===== config.mk =====
export PLATFORM = asap7
export DESIGN_NAME = ysyx_22041207_ifu_prefetch
export DESIGN_NICKNAME = d
export VERILOG_FILES = /design/src/rtl/ysyx_22041207_pkg.sv /design/src/rtl/ysyx_22041207_sync_fifo.sv /design/src/rtl/ysyx_22041207_ifu_prefetch.sv
export SDC_FILE = /design/constraint.sdc
export NUM_CORES = 1
export LEC_CHECK = 0
export BUFFER_PORTS_ARGS = -buffer_cell BUFx2_ASAP7_75t_R
export CAP_MARGIN = 30
export CELL_PAD_IN_SITES_DETAIL_PLACEMENT = 1
export CELL_PAD_IN_SITES_GLOBAL_PLACEMENT = 2
export CORE_MARGIN = 1
export CORE_UTILIZATION = 41
export CORNER = TC
export CTS_CLUSTER_SIZE = 8
export DETAILED_ROUTE_END_ITERATION = 10
export PLACE_DENSITY_LB_ADDON = 0.1
export SLEW_MARGIN = 25
export SYNTH_ARGS = -nofsm -noshare
export SYNTH_HDL_FRONTEND = slang
export SYNTH_SLANG_ARGS = --single-unit

===== constraint.sdc =====
# times in ps, capacitances in fF
create_clock -name clk -period 514 [get_ports clk]
set_clock_uncertainty 10 [all_clocks]
set_input_delay 0 -clock clk [delete_from_list [all_inputs] [get_ports clk]]
set_output_delay 0 -clock clk [all_outputs]
set_load 1 [all_outputs]

===== src/rtl/ysyx_22041207_pkg.sv =====
// Shared types and constants for the ysyx_22041207 instruction fetch unit.
package ysyx_22041207_pkg;

   localparam logic [63:0] RESET_PC_DEF = 64'h8000_0000;
   localparam logic [7:0]  AR_SIZE_WORD = 8'b0000_1111;

   typedef struct packed {
      logic [63:0] pc;
      logic [31:0] inst;
   } inst_entry_t;

   typedef struct packed {
      logic        stale;
      logic [63:0] pc;
   } tag_t;

   function automatic logic [63:0] align4(input logic [63:0] a);
      return {a[63:2], 2'b00};
   endfunction

endpackage


===== src/rtl/ysyx_22041207_sync_fifo.sv =====
// Small synchronous FIFO with flush; used for the tag queue and the
// instruction buffer of the fetch unit.
module ysyx_22041207_sync_fifo #(
   parameter int WIDTH = 8,
   parameter int DEPTH = 4,
   localparam int AW = (DEPTH > 1) ? $clog2(DEPTH) : 1,
   localparam int CW = $clog2(DEPTH + 1)
) (
   input  logic             clk,
   input  logic             rst_n,
   input  logic             push,
   input  logic             pop,
   input  logic             flush,
   input  logic [WIDTH-1:0] wdata,
   output logic [WIDTH-1:0] rdata,
   output logic [CW-1:0]    count,
   output logic             full,
   output logic             empty
);

   logic [AW-1:0]    wr_q, wr_d, rd_q, rd_d;
   logic [CW-1:0]    cnt_q, cnt_d;
   logic [WIDTH-1:0] mem_q [DEPTH];
   logic             do_push, do_pop;

   function automatic logic [AW-1:0] inc(input logic [AW-1:0] p);
      return (p == AW'(DEPTH - 1)) ? '0 : p + 1'b1;
   endfunction

   assign empty   = (cnt_q == '0);
   assign full    = (cnt_q == CW'(DEPTH));
   assign do_pop  = pop && !empty;
   assign do_push = push && (!full || do_pop);
   assign rdata   = mem_q[rd_q];
   assign count   = cnt_q;

   always_comb begin
      wr_d  = wr_q;
      rd_d  = rd_q;
      cnt_d = cnt_q;
      if (flush) begin
         wr_d  = '0;
         rd_d  = '0;
         cnt_d = '0;
      end else begin
         if (do_push) wr_d = inc(wr_q);
         if (do_pop)  rd_d = inc(rd_q);
         cnt_d = cnt_q + CW'(do_push) - CW'(do_pop);
      end
   end

   always_ff @(posedge clk or negedge rst_n) begin
      if (!rst_n) begin
         wr_q  <= '0;
         rd_q  <= '0;
         cnt_q <= '0;
         for (int i = 0; i < DEPTH; i++) mem_q[i] <= '0;
      end else begin
         wr_q  <= wr_d;
         rd_q  <= rd_d;
         cnt_q <= cnt_d;
         if (do_push && !flush) mem_q[wr_q] <= wdata;
      end
   end

endmodule


===== src/rtl/ysyx_22041207_ifu_prefetch.sv =====
// Prefetching instruction fetch unit with in-order outstanding reads.
// Define YSYX_22041207_IFU_BYPASS_EN for a 0-cycle response bypass.
module ysyx_22041207_ifu_prefetch
   import ysyx_22041207_pkg::*;
#(
   parameter logic [63:0] RESET_PC        = RESET_PC_DEF,
   parameter int          BUF_DEPTH       = 4,
   parameter int          MAX_OUTSTANDING = 2
) (
   input  logic        clk,
   input  logic        rst_n,
   input  logic        redirect_valid_i,
   input  logic [63:0] redirect_pc_i,
   input  logic        trap_valid_i,
   input  logic [63:0] csr_mtvec_i,
   output logic        ar_valid_o,
   input  logic        ar_ready_i,
   output logic [63:0] ar_addr_o,
   output logic [7:0]  ar_size_o,
   input  logic        r_valid_i,
   output logic        r_ready_o,
   input  logic [63:0] r_data_i,
   output logic        inst_valid_o,
   input  logic        inst_ready_i,
   output logic [31:0] inst_o,
   output logic [63:0] pc_o
);

   localparam int TCW = $clog2(MAX_OUTSTANDING + 1);
   localparam int BCW = $clog2(BUF_DEPTH + 1);

   logic [63:0] pc_q, pc_d, ar_addr_q, ar_addr_d, target;
   logic        ar_valid_q, ar_valid_d, ar_stale_q, ar_stale_d;
   logic [MAX_OUTSTANDING-1:0] stale_q, stale_d;

   logic           redir, ar_hs, resp, resp_keep, can_issue;
   tag_t           tag_w, tag_r;
   logic [TCW-1:0] tag_count, tag_nxt, push_idx;
   logic           tag_full, tag_empty;
   inst_entry_t    resp_entry, buf_r, out_entry;
   logic [BCW-1:0] buf_count, buf_nxt;
   logic           buf_full, buf_empty, buf_push, buf_pop, out_valid;
   logic [31:0]    word;

   assign redir  = redirect_valid_i || trap_valid_i;
   assign target = redirect_valid_i ? align4(redirect_pc_i)
                                    : align4(csr_mtvec_i);
   assign ar_hs  = ar_valid_q && ar_ready_i;
   assign resp   = r_valid_i && !tag_empty;

   assign tag_w.stale = ar_stale_q || redir;
   assign tag_w.pc    = ar_addr_q;

   ysyx_22041207_sync_fifo #(
      .WIDTH($bits(tag_t)),
      .DEPTH(MAX_OUTSTANDING)
   ) u_tag_q (
      .clk  (clk),
      .rst_n(rst_n),
      .push (ar_hs),
      .pop  (r_valid_i),
      .flush(1'b0),
      .wdata(tag_w),
      .rdata(tag_r),
      .count(tag_count),
      .full (tag_full),
      .empty(tag_empty)
   );

   // A redirect in the response cycle kills that response too.
   assign word = tag_r.pc[2] ? r_data_i[63:32] : r_data_i[31:0];
   assign resp_keep = resp && !(tag_r.stale || stale_q[0] || redir);
   assign resp_entry.pc   = tag_r.pc;
   assign resp_entry.inst = word;
   assign buf_pop = !buf_empty && inst_ready_i;

`ifdef YSYX_22041207_IFU_BYPASS_EN
   logic byp;
   assign byp       = resp_keep && buf_empty;
   assign buf_push  = resp_keep && !(byp && inst_ready_i);
   assign out_valid = !buf_empty || byp;
   assign out_entry = buf_empty ? resp_entry : buf_r;
`else
   assign buf_push  = resp_keep;
   assign out_valid = !buf_empty;
   assign out_entry = buf_r;
`endif

   ysyx_22041207_sync_fifo #(
      .WIDTH($bits(inst_entry_t)),
      .DEPTH(BUF_DEPTH)
   ) u_buf (
      .clk  (clk),
      .rst_n(rst_n),
      .push (buf_push),
      .pop  (buf_pop),
      .flush(redir),
      .wdata(resp_entry),
      .rdata(buf_r),
      .count(buf_count),
      .full (buf_full),
      .empty(buf_empty)
   );

   // Credit counts every read in flight as an already-reserved buffer slot.
   assign tag_nxt   = tag_count + TCW'(ar_hs) - TCW'(resp);
   assign buf_nxt   = redir ? '0
                            : buf_count + BCW'(buf_push) - BCW'(buf_pop);
   assign can_issue = (int'(buf_nxt) + int'(tag_nxt) < BUF_DEPTH)
                   && (int'(tag_nxt) < MAX_OUTSTANDING);
   assign push_idx  = tag_count - TCW'(resp);

   always_comb begin
      pc_d       = pc_q;
      ar_valid_d = ar_valid_q;
      ar_addr_d  = ar_addr_q;
      ar_stale_d = ar_stale_q;
      stale_d    = stale_q;
      if (ar_hs) begin
         ar_stale_d = 1'b0;
         if (!ar_stale_q) pc_d = pc_q + 64'd4;
      end
      if (redir) begin
         pc_d = target;
         if (ar_valid_q && !ar_ready_i) ar_stale_d = 1'b1;
      end
      if (!ar_valid_q || ar_ready_i) begin
         ar_valid_d = can_issue;
         if (can_issue) ar_addr_d = pc_d;
      end
      if (resp) stale_d = stale_q >> 1;
      for (int i = 0; i < MAX_OUTSTANDING; i++) begin
         if (ar_hs && TCW'(i) == push_idx) stale_d[i] = tag_w.stale;
      end
      if (redir) stale_d = '1;
   end

   always_ff @(posedge clk or negedge rst_n) begin
      if (!rst_n) begin
         pc_q       <= RESET_PC;
         ar_valid_q <= 1'b0;
         ar_addr_q  <= '0;
         ar_stale_q <= 1'b0;
         stale_q    <= '0;
      end else begin
         pc_q       <= pc_d;
         ar_valid_q <= ar_valid_d;
         ar_addr_q  <= ar_addr_d;
         ar_stale_q <= ar_stale_d;
         stale_q    <= stale_d;
      end
   end

   assign ar_valid_o   = ar_valid_q;
   assign ar_addr_o    = ar_addr_q;
   assign ar_size_o    = AR_SIZE_WORD;
   assign r_ready_o    = 1'b1;
   assign inst_valid_o = out_valid;
   assign inst_o       = out_valid ? out_entry.inst : 32'd0;
   assign pc_o         = out_valid ? out_entry.pc : 64'd0;

`ifndef SYNTHESIS
   always @(posedge clk) begin
      if (rst_n && r_valid_i && tag_empty)
         $error("ifu: read response with no outstanding request");
      if (rst_n && ar_hs && tag_full && !resp)
         $error("ifu: tag queue overflow");
      if (rst_n && buf_push && buf_full && !buf_pop && !redir)
         $error("ifu: instruction buffer overflow");
   end
`endif

endmodule

After elaboration in Yosys (flattened, before gate mapping)
Index checks and enable logic that the tools add are counted.
Cells by class
  equal/unequal tests: 5
  add/sub/neg operators: 15
  reduce and logical (&&, ||, !) cells: 37
  magnitude comparators: 8
  bitwise gates (word level): 4
  muxes and demuxes: 36
Operator list (count)
  $bwmux W384: 1
  $mux W64: 5
  $mux W96: 3
  $mux W65: 4
  $bmux W96 S2: 1
  $demux W96 S2: 1
  $bwmux W130: 1
  $demux W65 S1: 1
  $add A64 B3 Y64 const B: 1
  $mux W32: 2
  $mux W2: 8
  $logic_and A1 B1 Y1: 14
  $logic_not A1 Y1: 8
  $logic_or A1 B1 Y1: 7
  $mux W1: 7
  $add A3 B1 Y3: 2
  $eq A2 B2 Y1 const B: 3
  $ge A3 B3 Y1 const B: 2
  $mux W3: 2
  $not A2 Y3: 2
  $reduce_bool A3 Y1: 2
  $sub A2 B1 Y2: 3
  $sub A3 B1 Y3: 2
  $add A2 B1 Y2: 2
  15 further kinds: 21
Word-level totals
  bits of input ports: 199
  output and inout port bits: 171
  register bits after elaboration: 657
  word-level logic and storage cells: 123

Longest topological paths before layout
Gate-level depths: netlist of the first run.
  depth after elaboration: 15
  gate-level depth with buffers: 11
  mapped depth without buffers: 8

Modules after synthesis
A second synthesis of the first run with hierarchy kept.
Unflattened totals
  cells, all modules: 4095
  area, all modules: 548.558 µm²
Modules (own cells, without submodules)
  ysyx_22041207_sync_fifo at u_buf: sequential area each 148.220 µm², cells an instance 2298, area each 308.761 µm², instances 1
  ysyx_22041207_ifu_prefetch: sequential area each 50.039 µm², cells an instance 1120, area each 138.758 µm², instances 1
  ysyx_22041207_sync_fifo at u_tag_q: sequential area each 50.797 µm², cells an instance 677, area each 101.039 µm², instances 1

Least setup slack after synthesis of the first run
No wires, ideal clock.
  path kind: reg2reg
  start: register pc_q[12]
  end: register ar_addr_q[44] (netlist: ar_addr_o[44])
  path slack: 46.5 ps
  required time: 485.2 ps
  data arrival time: 438.7 ps
  library setup time: 18.8 ps
  clock period less this slack: 467.5 ps
  path buffers: 1
  cell stages (with the launch flop): 10
  path through: DFFASRHQNx1 -> OR5x1 -> BUFx3 -> OR4x1 -> OR5x1 -> OR5x1 -> OR5x1 -> XOR2x2 -> OA222x2 -> OA21x2
Between the ends
  cells in the longest elaborated chain, start to end: 4
Ends and longest elaborated chain
  start, declared: RTL line ysyx_22041207_ifu_prefetch.sv:32  | logic [63:0] pc_q, pc_d, ar_addr_q, ar_addr_d, target;
  start signal, assigned: RTL line ysyx_22041207_ifu_prefetch.sv:146  | pc_q <= pc_d;
  $add A64 B3 Y64: RTL line ysyx_22041207_ifu_prefetch.sv:121  | if (!ar_stale_q) pc_d = pc_q + 64'd4;
  $mux W64: RTL line ysyx_22041207_ifu_prefetch.sv:121
  $mux W64: RTL line ysyx_22041207_ifu_prefetch.sv:119  | if (ar_hs) begin
  $mux W64: RTL line ysyx_22041207_ifu_prefetch.sv:123  | if (redir) begin
  net pc_d[44]: RTL line ysyx_22041207_ifu_prefetch.sv:32
  end signal, assigned: RTL line ysyx_22041207_ifu_prefetch.sv:148  | ar_addr_q <= ar_addr_d;
  end, declared: RTL line ysyx_22041207_ifu_prefetch.sv:32
The timed path passes the listed nets, and every way through them passes these cells.
A chain may end at the register's enable or synchronous reset.

Worst setup path after layout of the first run
  start: register pc_q[24]
  end: register ar_addr_q[62] (netlist: ar_addr_o[62])
Same word-level chain as after synthesis.

==> results.sh, run 1 <==
export IMPL_synth_compound_area_share_pct=22.70
export IMPL_nets=5396
export IMPL_period_needed_ps=509.9
export IMPL_dieWidth_um=37.28
export IMPL_clock_root_buffer="BUFx8"
export IMPL_synthCells=3598
export IMPL_clk_latency_ps=108
export IMPL_gp_congestion=0.5648
export IMPL_p_seq_share_pct=33.3
export IMPL_p_switching_mw=1.863
export IMPL_yosysTopAreaCellShare_pct=48.80
export IMPL_n_fill_cell=8717
export IMPL_grt_pass1_vias=36640
export IMPL_htree_num_levels=3
export IMPL_dpl_instance_area_um2=557.7
export IMPL_synth_comb_area_leader="compound AO/OA/AOI/OAI gates"
export IMPL_setup_slack_ps=4.069
export IMPL_hpwl_um=7958
export IMPL_drc=0
export IMPL_wl_per_cell_um=2.511
export IMPL_hold_violations=0
export IMPL_intPower_mw=3.763
export IMPL_vias=39410
export IMPL_cts_buffers=92
export IMPL_p_clk_share_pct=32.8
export IMPL_final_cells=5528
export IMPL_setup_violations=0
export IMPL_worst_slew_pin_slew_ps=226.1
export IMPL_syn_area_um2=510.4
export IMPL_crit_slowest_cell="DFFASRHQNx1"
export IMPL_synth_area_top_cells="DFFASRHQNx1, OA21x2, NAND2x1"
export IMPL_fin_hold_ws_ps=5.209
export IMPL_clock_path_buffers=3
export IMPL_fin_tns_setup_ps=0
export IMPL_yosys_area_top_type="DFFASRHQNx1"
export IMPL_core_um2=1236
export IMPL_swShare_pct=33.11
export IMPL_yosys_warnings=1
export IMPL_yosys_area_share_simple_pct=19.22
export IMPL_final_max_slew_violation_count=0
export IMPL_grt_max_degree=198
export IMPL_utilization_pct=52.21
export IMPL_hold_class="primary input to async pin"
export IMPL_ys_types=32
export IMPL_yosys_register_bits=657
export IMPL_cp_max_fo=4
export IMPL_diodes=0
export IMPL_grt_pass1_wl_um=20970
export IMPL_status="finished clean"
export IMPL_die_area_um2=1390
export IMPL_relSlewSlack_pct=29.34
export IMPL_timing_final_crit_share_pct=99.21
export IMPL_drv_cap=0
export IMPL_powerDensity_nw_per_um2=8719
export IMPL_pwr_share_comb_pct=33.8
export IMPL_worst_setup_path_type="flop to flop"
export IMPL_clk_pin_slew_worst_paths_ps=11
export IMPL_drive_gt1_share_pct=42.75
export IMPL_worst_setup_path_start_kind="flop"
export IMPL_syn2layout_area_growth_pct=26.42
export IMPL_io_pins=370
export IMPL_p_leak_nw=541.6
export IMPL_synth_avg_cell_area_um2=0.1419
export IMPL_drt_iter0_markers=818
export IMPL_endpoint_kind="flop"
export IMPL_worst_endpoint_arrival_ps=582
export IMPL_synthXorXnorAreaFrac_pct=1.885
export IMPL_crit_required_ps=586
export IMPL_clock_sinks=657
export IMPL_path_cells="OR4x1 > OR3x1 > OR4x1 > OR4x1 > OR5x1 > XOR2x2 > OA222x2 > BUFx2 > BUFx2 > OA21x2 > BUFx2"
export IMPL_initial_core_util_pct=41.30
export IMPL_overflow=0
export IMPL_fin_area_um2=645.3
export IMPL_gr_usage_all_layers_pct=11.82
export IMPL_vias_per_cell=7.129
export IMPL_fp_row_count=130
export IMPL_ant_nets=0
export IMPL_synth_fa_ha_area_share_pct=0.03999
export IMPL_die_h_um=37.28
export IMPL_fmax_mhz=1961
export IMPL_multi_input_area_um2=223.8
export IMPL_yosysSeqAreaShare_pct=48.80
export IMPL_seqCellArea_um2=249.1
export IMPL_dp_worst_setup_slack_ps=30.99
export IMPL_postRouteWirelength_um=13880
export IMPL_peakVddDrop_mv=4.131
export IMPL_finalPower_mw=5.626
export IMPL_slowest_delay_ps=70
export IMPL_cts_tree="done"
export IMPL_dp_cells=4663
export IMPL_portBuffers=356
export IMPL_first_pass_iters=4
==> cell usage after synthesis <==
cell type	instances
OA222x2	6
AND3x1	142
OR3x1	41
AO222x2	1
FAx1	1
AOI211x1	1
INVx1	285
OR4x1	46
AOI21x1	78
AO21x1	416
NAND2x1	471
TIEHIx1	1
NAND3x1	1
TIELOx1	1
AND5x1	1
OR2x2	48
AO221x1	3
XOR2x2	42
OR5x1	20
XNOR2x2	18
NOR2x1	145
BUFx3	1
AO22x1	1
NOR3x1	1
DFFASRHQNx1	657
OA21x2	424
AND4x1	1
OA22x2	1
BUFx2	342
OAI21x1	9
OA211x2	205
AND2x2	188
==> cell families after synthesis <==
group	count (synthesis)
AND/OR/NAND/NOR	1105
buffers and inverters	628
flip-flops	657
XOR/XNOR	60
other	2
AO/OA/AOI/OAI	1145
adder cells (fa/ha/maj)	1
==> power by group through the flow <==
stage	combinational (mW)	clock (mW)	sequential (mW)
finish	1.90	1.85	1.88
global placement	1.63	0	1.90
floorplan	1.36	0	1.87
detailed placement	1.63	0	1.90
CTS	1.89	1.86	1.88
global route	2.01	1.93	1.89
==> sequential cells by signal, indices dropped and copies added (netlist names), 2 cells and up <==
signal and flops:
u_buf.wr_q 2, u_buf.rd_q 2, u_buf.mem_q 384, u_buf.count 3, u_tag_q.count 2, pc_q 64, u_tag_q.mem_q 130, stale_q 2
ar_addr_o 64
==> layout make-up <==
cell class                      instances  share of cell area (%)
Multi-Input combinational cell       2311                   34.69
Tie cell                              666                   4.515
Clock inverter                          6                  0.2011
Clock buffer                           94                   4.431
Sequential cell                       657                   38.60
Timing Repair Buffer                 1183                   14.15
Inverter                              285                   1.941
Tap cell                              326                   1.473
==> timing repair <==
item,CTS,global route
endpoints found under the setup margin,0,3
setup buffers,0,11
hold buffers,749,0
hold endpoints to repair,871,0
==> per-layer routing <==
| layer | wire length [µm] | up-vias | track usage [%] |
|---|---|---|---|
| M7 | 0 | - | 0 |
| M6 | 0 | 0 | 0 |
| M5 | 331 | 0 | 2.353 |
| M4 | 1358 | 319 | 3.397 |
| M3 | 6691 | 1968 | 23.84 |
| M2 | 5500 | 22700 | 28.42 |
| M1 | - | 14420 | - |
==> cells in the final DEF (no fill, tap or decap), types with 11 or more instances in the layout <==
master | synthesis | layout
BUFx2 | 342 | 1104
TIEHIx1 | 1 | 662
DFFASRHQNx1 | 657 | 657
NAND2x1 | 471 | 471
OA21x2 | 424 | 424
AO21x1 | 416 | 416
INVx1 | 285 | 282
OA211x2 | 205 | 205
AND2x2 | 188 | 188
NOR2x1 | 145 | 145
AND3x1 | 142 | 142
BUFx16f | 0 | 86
AOI21x1 | 78 | 78
OR2x2 | 48 | 48
OR4x1 | 46 | 44
BUFx3 | 1 | 43
XOR2x2 | 42 | 42
OR3x1 | 41 | 40
BUFx6f | 0 | 26
OR5x1 | 20 | 19
XNOR2x2 | 18 | 18
BUFx8 | 0 | 11
==> final timing paths <==
check	startpoint	endpoint	slack (ps)	cells after the start
setup / recovery	pc_q[24]	ar_addr_o[62]	4	11
hold / removal	rst_n	u_buf.mem_q[64]	5	6
setup reg to reg	pc_q[24]	ar_addr_o[62]	4	11
hold reg to reg	pc_q[1]	pc_q[1]	46	1
max in group asynchronous	rst_n	u_buf.mem_q[314]	310	7
min in group clk	redirect_pc_i[5]	pc_q[5]	12	8
==> critical path, delay by kind of cell, from the launching register on <==
| kind | cells | cell delay [ps] |
|---|---|---|
| buffers and inverters | 3 | 54 |
| and+or+nand+nor | 5 | 258 |
| xor gates and xnor gates | 1 | 36 |
| DFF | 1 | 70 |
| AOI/OAI and AO/OA | 2 | 53 |
Note: power is estimated with default switching activity, not from simulation.
==> run 2: changes to the inputs <==
--- a/config.mk
+++ b/config.mk
@@ -17,2 +17,3 @@
 export PLACE_DENSITY_LB_ADDON = 0.1
+export SKIP_LAST_GASP = 1
 export SLEW_MARGIN = 25
==> constraint.sdc (replaced) <==
# times in ps, capacitances in fF
create_clock -name clk -period 514 [get_ports clk]
set_clock_uncertainty 10 [all_clocks]
set_input_delay 77.1 -clock clk [delete_from_list [all_inputs] [get_ports clk]]
set_output_delay 77.1 -clock clk [all_outputs]
set_load 1 [all_outputs]
==> run 2 against run 1 <==
First-iteration DRC count is 16% lower. Sequential cell count stayed put. Critical path depth is 5 lower. Critical path type is now flop to primary output. Largest cell class unchanged. Largest power group is now registers.
==> results.sh, run 2 (synthesized netlist as in run 1, its figures left out) <==
export IMPL_clock_path_buffers=3
export IMPL_dieWidth_um=37.28
export IMPL_nets=4690
export IMPL_largest_reg_flops=384
export IMPL_drt_iter0_markers=686
export IMPL_crit_slowest_cell="DFFASRHQNx1"
export IMPL_period_needed_ps=511.7
export IMPL_endpoint_kind="primary output"
export IMPL_hpwl_um=7939
export IMPL_drc=0
export IMPL_fmax_mhz=1954
export IMPL_clock_root_buffer="BUFx8"
export IMPL_fin_area_um2=593.7
export IMPL_worst_slew_pin_slew_ps=202.0
export IMPL_ff2ff_setup_slack_ps=7
export IMPL_layout_commonest_cell="TIEHIx1"
export IMPL_drive_gt1_share_pct=33.76
export IMPL_dpl_instance_area_um2=559.0
export IMPL_p_leak_nw=488.7
export IMPL_timing_rr_end="ar_addr_o[44]"
export IMPL_fin_hold_ws_ps=12.39
export IMPL_initial_core_util_pct=41.30
export IMPL_path_delay_family="buffers and inverters"
export IMPL_cts_tree="done"
export IMPL_portBuffers=356
export IMPL_gr_usage_all_layers_pct=10.65
export IMPL_clock_sinks=657
export IMPL_regToRegStartpoint="pc_q[15]"
export IMPL_critPathLaunch="u_buf.rd_q[0]"
export IMPL_worst_setup_path_start_kind="flop"
export IMPL_worst_setup_path_type="flop to primary output"
export IMPL_ant_nets=0
export IMPL_powerDensity_nw_per_um2=9040
export IMPL_clk_latency_ps=107
export IMPL_die_area_um2=1390
export IMPL_peakVddDrop_mv=3.851
export IMPL_min_to="pc_q[44]"
export IMPL_grt_pass1_vias=32420
export IMPL_crit_required_ps=427
export IMPL_first_pass_iters=4
export IMPL_ff2ff_path_depth=8
export IMPL_relSlewSlack_pct=36.87
export IMPL_die_h_um=37.28
export IMPL_reg_top3="u_buf.mem_q: 384 flops, u_tag_q.mem_q: 130 flops"
export IMPL_final_cells=4823
export IMPL_layout_common_cells="TIEHIx1, DFFASRHQNx1, NAND2x1"
export IMPL_gp_congestion=0.5498
export IMPL_hold_violations=0
export IMPL_path_cells="BUFx6f > BUFx10 > NAND2x1 > OA211x2 > OA21x2 > BUFx2"
export IMPL_dp_cells=4668
export IMPL_overflow=0
export IMPL_p_switching_mw=1.776
export IMPL_cts_setup_buffers=0
export IMPL_vias=35720
export IMPL_final_max_slew_violation_count=0
export IMPL_drv_cap=0
export IMPL_diodes=0
export IMPL_clk_pin_slew_worst_paths_ps=11
export IMPL_postRouteWirelength_um=12530
export IMPL_io_pins=370
export IMPL_finalPower_mw=5.367
export IMPL_pwr_share_comb_pct=30.5
export IMPL_fp_row_count=130
export IMPL_p_clk_share_pct=34.6
export IMPL_cts_buffers=92
export IMPL_htree_num_levels=3
export IMPL_vias_per_cell=7.407
export IMPL_intPower_mw=3.590
export IMPL_status="finished clean"
export IMPL_wl_per_cell_um=2.598
export IMPL_syn2layout_area_growth_pct=16.32
export IMPL_p_seq_share_pct=34.9
export IMPL_timing_final_crit_share_pct=99.55
export IMPL_regMostFlops="u_buf.mem_q"
export IMPL_cp_max_fo=85
export IMPL_core_um2=1236
export IMPL_grt_pass1_wl_um=18790
export IMPL_grt_max_degree=168
export IMPL_cp_num_buf_inv=3
export IMPL_setup_violations=0
export IMPL_fin_tns_setup_ps=0
export IMPL_slowest_delay_ps=72
export IMPL_hold_class="primary input to flop"
export IMPL_min_from="csr_mtvec_i[44]"
export IMPL_swShare_pct=33.10
export IMPL_worst_endpoint_arrival_ps=425
export IMPL_whs_path_depth=3
run 2: changes by cell type in the layout (fill, tap and decap cells not counted), sizes merged:
cell / before / now
BUF: 1277 / 572
INV: 289 / 290
CKINVDC: 2 / 1
run 2: what timing repair did:
item | in CTS | in global routing
resized for setup | 0 | 4
hold buffers | 52 | 0
endpoints found under the setup margin | 0 | 22
endpoints found under the hold margin | 76 | 0
run 2: tightest hold or removal path, stage by stage:
cell     delay (ps)
BUFx2            15
OA222x2          30
BUFx2            19
run 2: cell type report:
class,count,area (µm²)
Multi-Input combinational cell,2311,224.0
Clock inverter,6,1.064
Clock buffer,95,28.91
Sequential cell,657,249.1
Tap cell,326,9.506
Tie cell,666,29.13
Fill cell,8069,642.1
Inverter,285,12.52
Timing Repair Buffer,477,39.54
run 2: how the worst max path moves through the flow:
stage / to / cells after the start
4_1_cts: ar_addr_o[44] / 8
5_1_grt: inst_o[2] / 6
6_report: inst_o[2] / 6
3_3_place_gp: ar_addr_o[44] / 8
3_5_place_dp: ar_addr_o[44] / 8
2_1_floorplan: ar_addr_o[44] / 9
run 2: through the flow:
stage | util, % | worst slack [ps]
final | 48.04 | 2.302
after global routing | 48.04 | -18.48
after CTS | 47.96 | 13.85
after detailed placement | 45.23 | 24.97
after global placement | 45.23 | 26.85
after floorplan | - | 46.51
run 2: power groups by stage:
| stage | registers (mW) | clock network, mW | logic (mW) |
|---|---|---|---|
| floorplan | 1.87 | 0 | 1.36 |
| global placement | 1.89 | 0 | 1.63 |
| detailed placement | 1.89 | 0 | 1.64 |
| CTS | 1.88 | 1.88 | 1.65 |
| global route | 1.89 | 1.94 | 1.74 |
| finish | 1.87 | 1.86 | 1.64 |
run 2: per-layer routing:
layer / GRT usage (%) / vias up / routed length [µm]
M1: - / 13010 / -
M2: 26.92 / 20740 / 5298
M3: 20.61 / 1714 / 5808
M4: 2.843 / 261 / 1126
M5: 2.070 / 0 / 295
M6: 0 / 0 / 0
M7: 0 / - / 0
==> run 3: changes to the inputs <==
==> constraint.sdc (replaced) <==
# times in ps, capacitances in fF
create_clock -name clk -period 514 [get_ports clk]
set_clock_uncertainty 10 [all_clocks]
set_input_delay 128.5 -clock clk [delete_from_list [all_inputs] [get_ports clk]]
set_output_delay 128.5 -clock clk [all_outputs]
set_load 1 [all_outputs]
==> run 3 against run 2 <==
The flow now finishes with violations (negative setup slack). Count of clock-buffer cells in the layout shrank 1. Critical path type unchanged. Register-to-register slack better by 13 ps. Maximum frequency fell by 9.6%. Largest power group unchanged. Via count is 0.66% lower. Setup slack got worse by 54 ps. Utilization up 0.21 points. Global-route usage increased by 0.10 points. Sequential power is essentially flat. Critical endpoint is now pc_o[0].
==> results.sh, run 3 (synthesized netlist as in run 1, its figures left out) <==
export IMPL_drt_iter0_markers=714
export IMPL_grt_pass1_wl_um=19000
export IMPL_layout_common_cells="TIEHIx1, DFFASRHQNx1, NAND2x1"
export IMPL_intPower_mw=3.579
export IMPL_layout_commonest_cell="TIEHIx1"
export IMPL_worst_setup_path_start_kind="flop"
export IMPL_gr_usage_all_layers_pct=10.75
export IMPL_portBuffers=356
export IMPL_diodes=0
export IMPL_postRouteWirelength_um=12660
export IMPL_p_leak_nw=500.4
export IMPL_clock_root_buffer="BUFx8"
export IMPL_initial_core_util_pct=41.30
export IMPL_ff2ff_setup_slack_ps=21
export IMPL_period_needed_ps=566.1
export IMPL_setup_slack_ps=-52.05
export IMPL_hold_violations=0
export IMPL_overflow=0
export IMPL_clock_path_buffers=3
export IMPL_final_cells=4797
export IMPL_status="finished, violations left"
export IMPL_htree_num_levels=3
export IMPL_seqCellArea_um2=249.1
export IMPL_fp_row_count=130
export IMPL_clock_sinks=657
export IMPL_worst_setup_path_type="flop to primary output"
export IMPL_critPathLaunch="u_buf.count[0]"
export IMPL_finalPower_mw=5.357
export IMPL_setup_violations=47
export IMPL_dp_cells=4683
export IMPL_clk_pin_slew_worst_paths_ps=11
export IMPL_first_pass_iters=4
export IMPL_drv_cap=0
export IMPL_die_area_um2=1390
export IMPL_largest_reg_flops=384
export IMPL_gp_congestion=0.5488
export IMPL_dp_worst_setup_slack_ps=6.328
export IMPL_ant_nets=0
export IMPL_grt_pass1_vias=32450
export IMPL_p_switching_mw=1.777
export IMPL_cp_max_fo=100
export IMPL_regMostFlops="u_buf.mem_q"
export IMPL_crit_required_ps=376
export IMPL_powerDensity_nw_per_um2=8982
export IMPL_io_pins=370
export IMPL_reg_top3="u_buf.mem_q: 384 flops, u_tag_q.mem_q: 130 flops"
export IMPL_pwr_share_comb_pct=30.5
export IMPL_clk_latency_ps=108
export IMPL_crit_end="pc_o[0]"
export IMPL_peakVddDrop_mv=3.892
export IMPL_vias_per_cell=7.398
export IMPL_die_h_um=37.28
export IMPL_nets=4665
export IMPL_wl_per_cell_um=2.640
export IMPL_hold_class="primary input to async pin"
export IMPL_timing_final_crit_share_pct=110.1
export IMPL_p_seq_share_pct=35.0
export IMPL_n_fill_cell=8057
export IMPL_worst_slew_pin_slew_ps=289.6
export IMPL_drc=0
export IMPL_relSlewSlack_pct=9.502
export IMPL_multi_input_area_um2=225.8
export IMPL_fmax_mhz=1767
export IMPL_core_um2=1236
export IMPL_cts_buffers=92
export IMPL_endpoint_kind="primary output"
export IMPL_regToRegStartpoint="pc_q[17]"
export IMPL_ff2ff_path_depth=8
export IMPL_worst_endpoint_arrival_ps=428
export IMPL_rsz0062_at_grt="yes"
export IMPL_violations="negative setup slack"
export IMPL_timing_rr_end="ar_addr_o[44]"
export IMPL_final_max_slew_violation_count=0
export IMPL_grt_max_degree=101
export IMPL_dieWidth_um=37.28
export IMPL_hpwl_um=8068
export IMPL_hold_buffers=0
export IMPL_syn2layout_area_growth_pct=16.84
export IMPL_p_clk_share_pct=34.4
export IMPL_cts_tree="done"
export IMPL_vias=35490
export IMPL_drive_gt1_share_pct=34.09
export IMPL_swShare_pct=33.18
## run 3: cell types whose count changed in the layout (fill, tap and decap cells not counted), moves of 2 or more
cell	delta
BUFx3	+16
BUFx24	+4
NAND2x2	+32
BUFx10	-2
BUFx2	-52
BUFx4f	+2
BUFx16f	+2
NAND2x1	-32
BUFx12f	+2
## run 3: per-layer routing
metal  vias to the layer above  wire length [µm]  part of all wire, %  GRT usage [%]
M7                           -                 0                    0              0
M6                           0                 0                    0              0
M5                           0               257                  2.0          1.865
M4                         256              1158                  9.1          3.038
M3                        1675              5903                   47          20.82
M2                       20600              5344                   42          27.22
M1                       12960                 -                    -              -
## run 3: what timing repair did
item | in CTS | in global routing
gates resized for setup | 11 | 49
cloned | 0 | 4
endpoints found under the setup margin | 97 | 94
pin swaps | 0 | 37
setup buffers | 3 | 7
## run 3: worst min-delay path by stage
stage               startpoint            end  slack (ps)  depth (start not counted)
finish                   rst_n  ar_addr_o[58]          26                          1
global route             rst_n  ar_addr_o[54]          16                          1
CTS                      rst_n  ar_addr_o[58]          15                          1
detailed placement     pc_q[1]        pc_q[1]          48                          1
global placement       pc_q[0]        pc_q[0]          47                          1
floorplan              pc_q[0]        pc_q[0]          45                          1
## run 3: power by group through the flow
stage / Sequential [mW] / Clock, mW / Combinational (mW)
global placement: 1.89 / 0 / 1.63
global route: 1.90 / 1.92 / 1.74
floorplan: 1.87 / 0 / 1.36
finish: 1.88 / 1.84 / 1.64
detailed placement: 1.90 / 0 / 1.64
CTS: 1.88 / 1.87 / 1.65
## run 3: area by class of cell
class / count / share of cell area (%)
sequential: 657 / 41.76
timing repair inverter: 1 / 0.009780
inverter: 285 / 2.105
timing repair buffer: 451 / 6.760
clock buffer: 94 / 4.795
tie: 666 / 4.885
tap: 326 / 1.594
multi-input combinational: 2311 / 37.87
clock inverter: 6 / 0.2176
## run 3: worst max-delay path: stages (launching register included)
cell and delay, ps:
DFFASRHQNx1 72, NAND3x1 39, BUFx12f 39, OA21x2 55, BUFx2 22
## run 3: metrics by stage
stage	hold slack (ps)	instance area, µm²	TNS, ps	util, %
2_1_floorplan	45.08	539.4	0	-
3_3_place_gp	46.67	561.5	0	45.44
3_5_place_dp	47.55	561.5	0	45.44
4_1_cts	14.62	592.1	0	47.91
5_1_grt	16.29	596.3	-2815	48.26
6_report	25.77	596.3	-1406	48.26
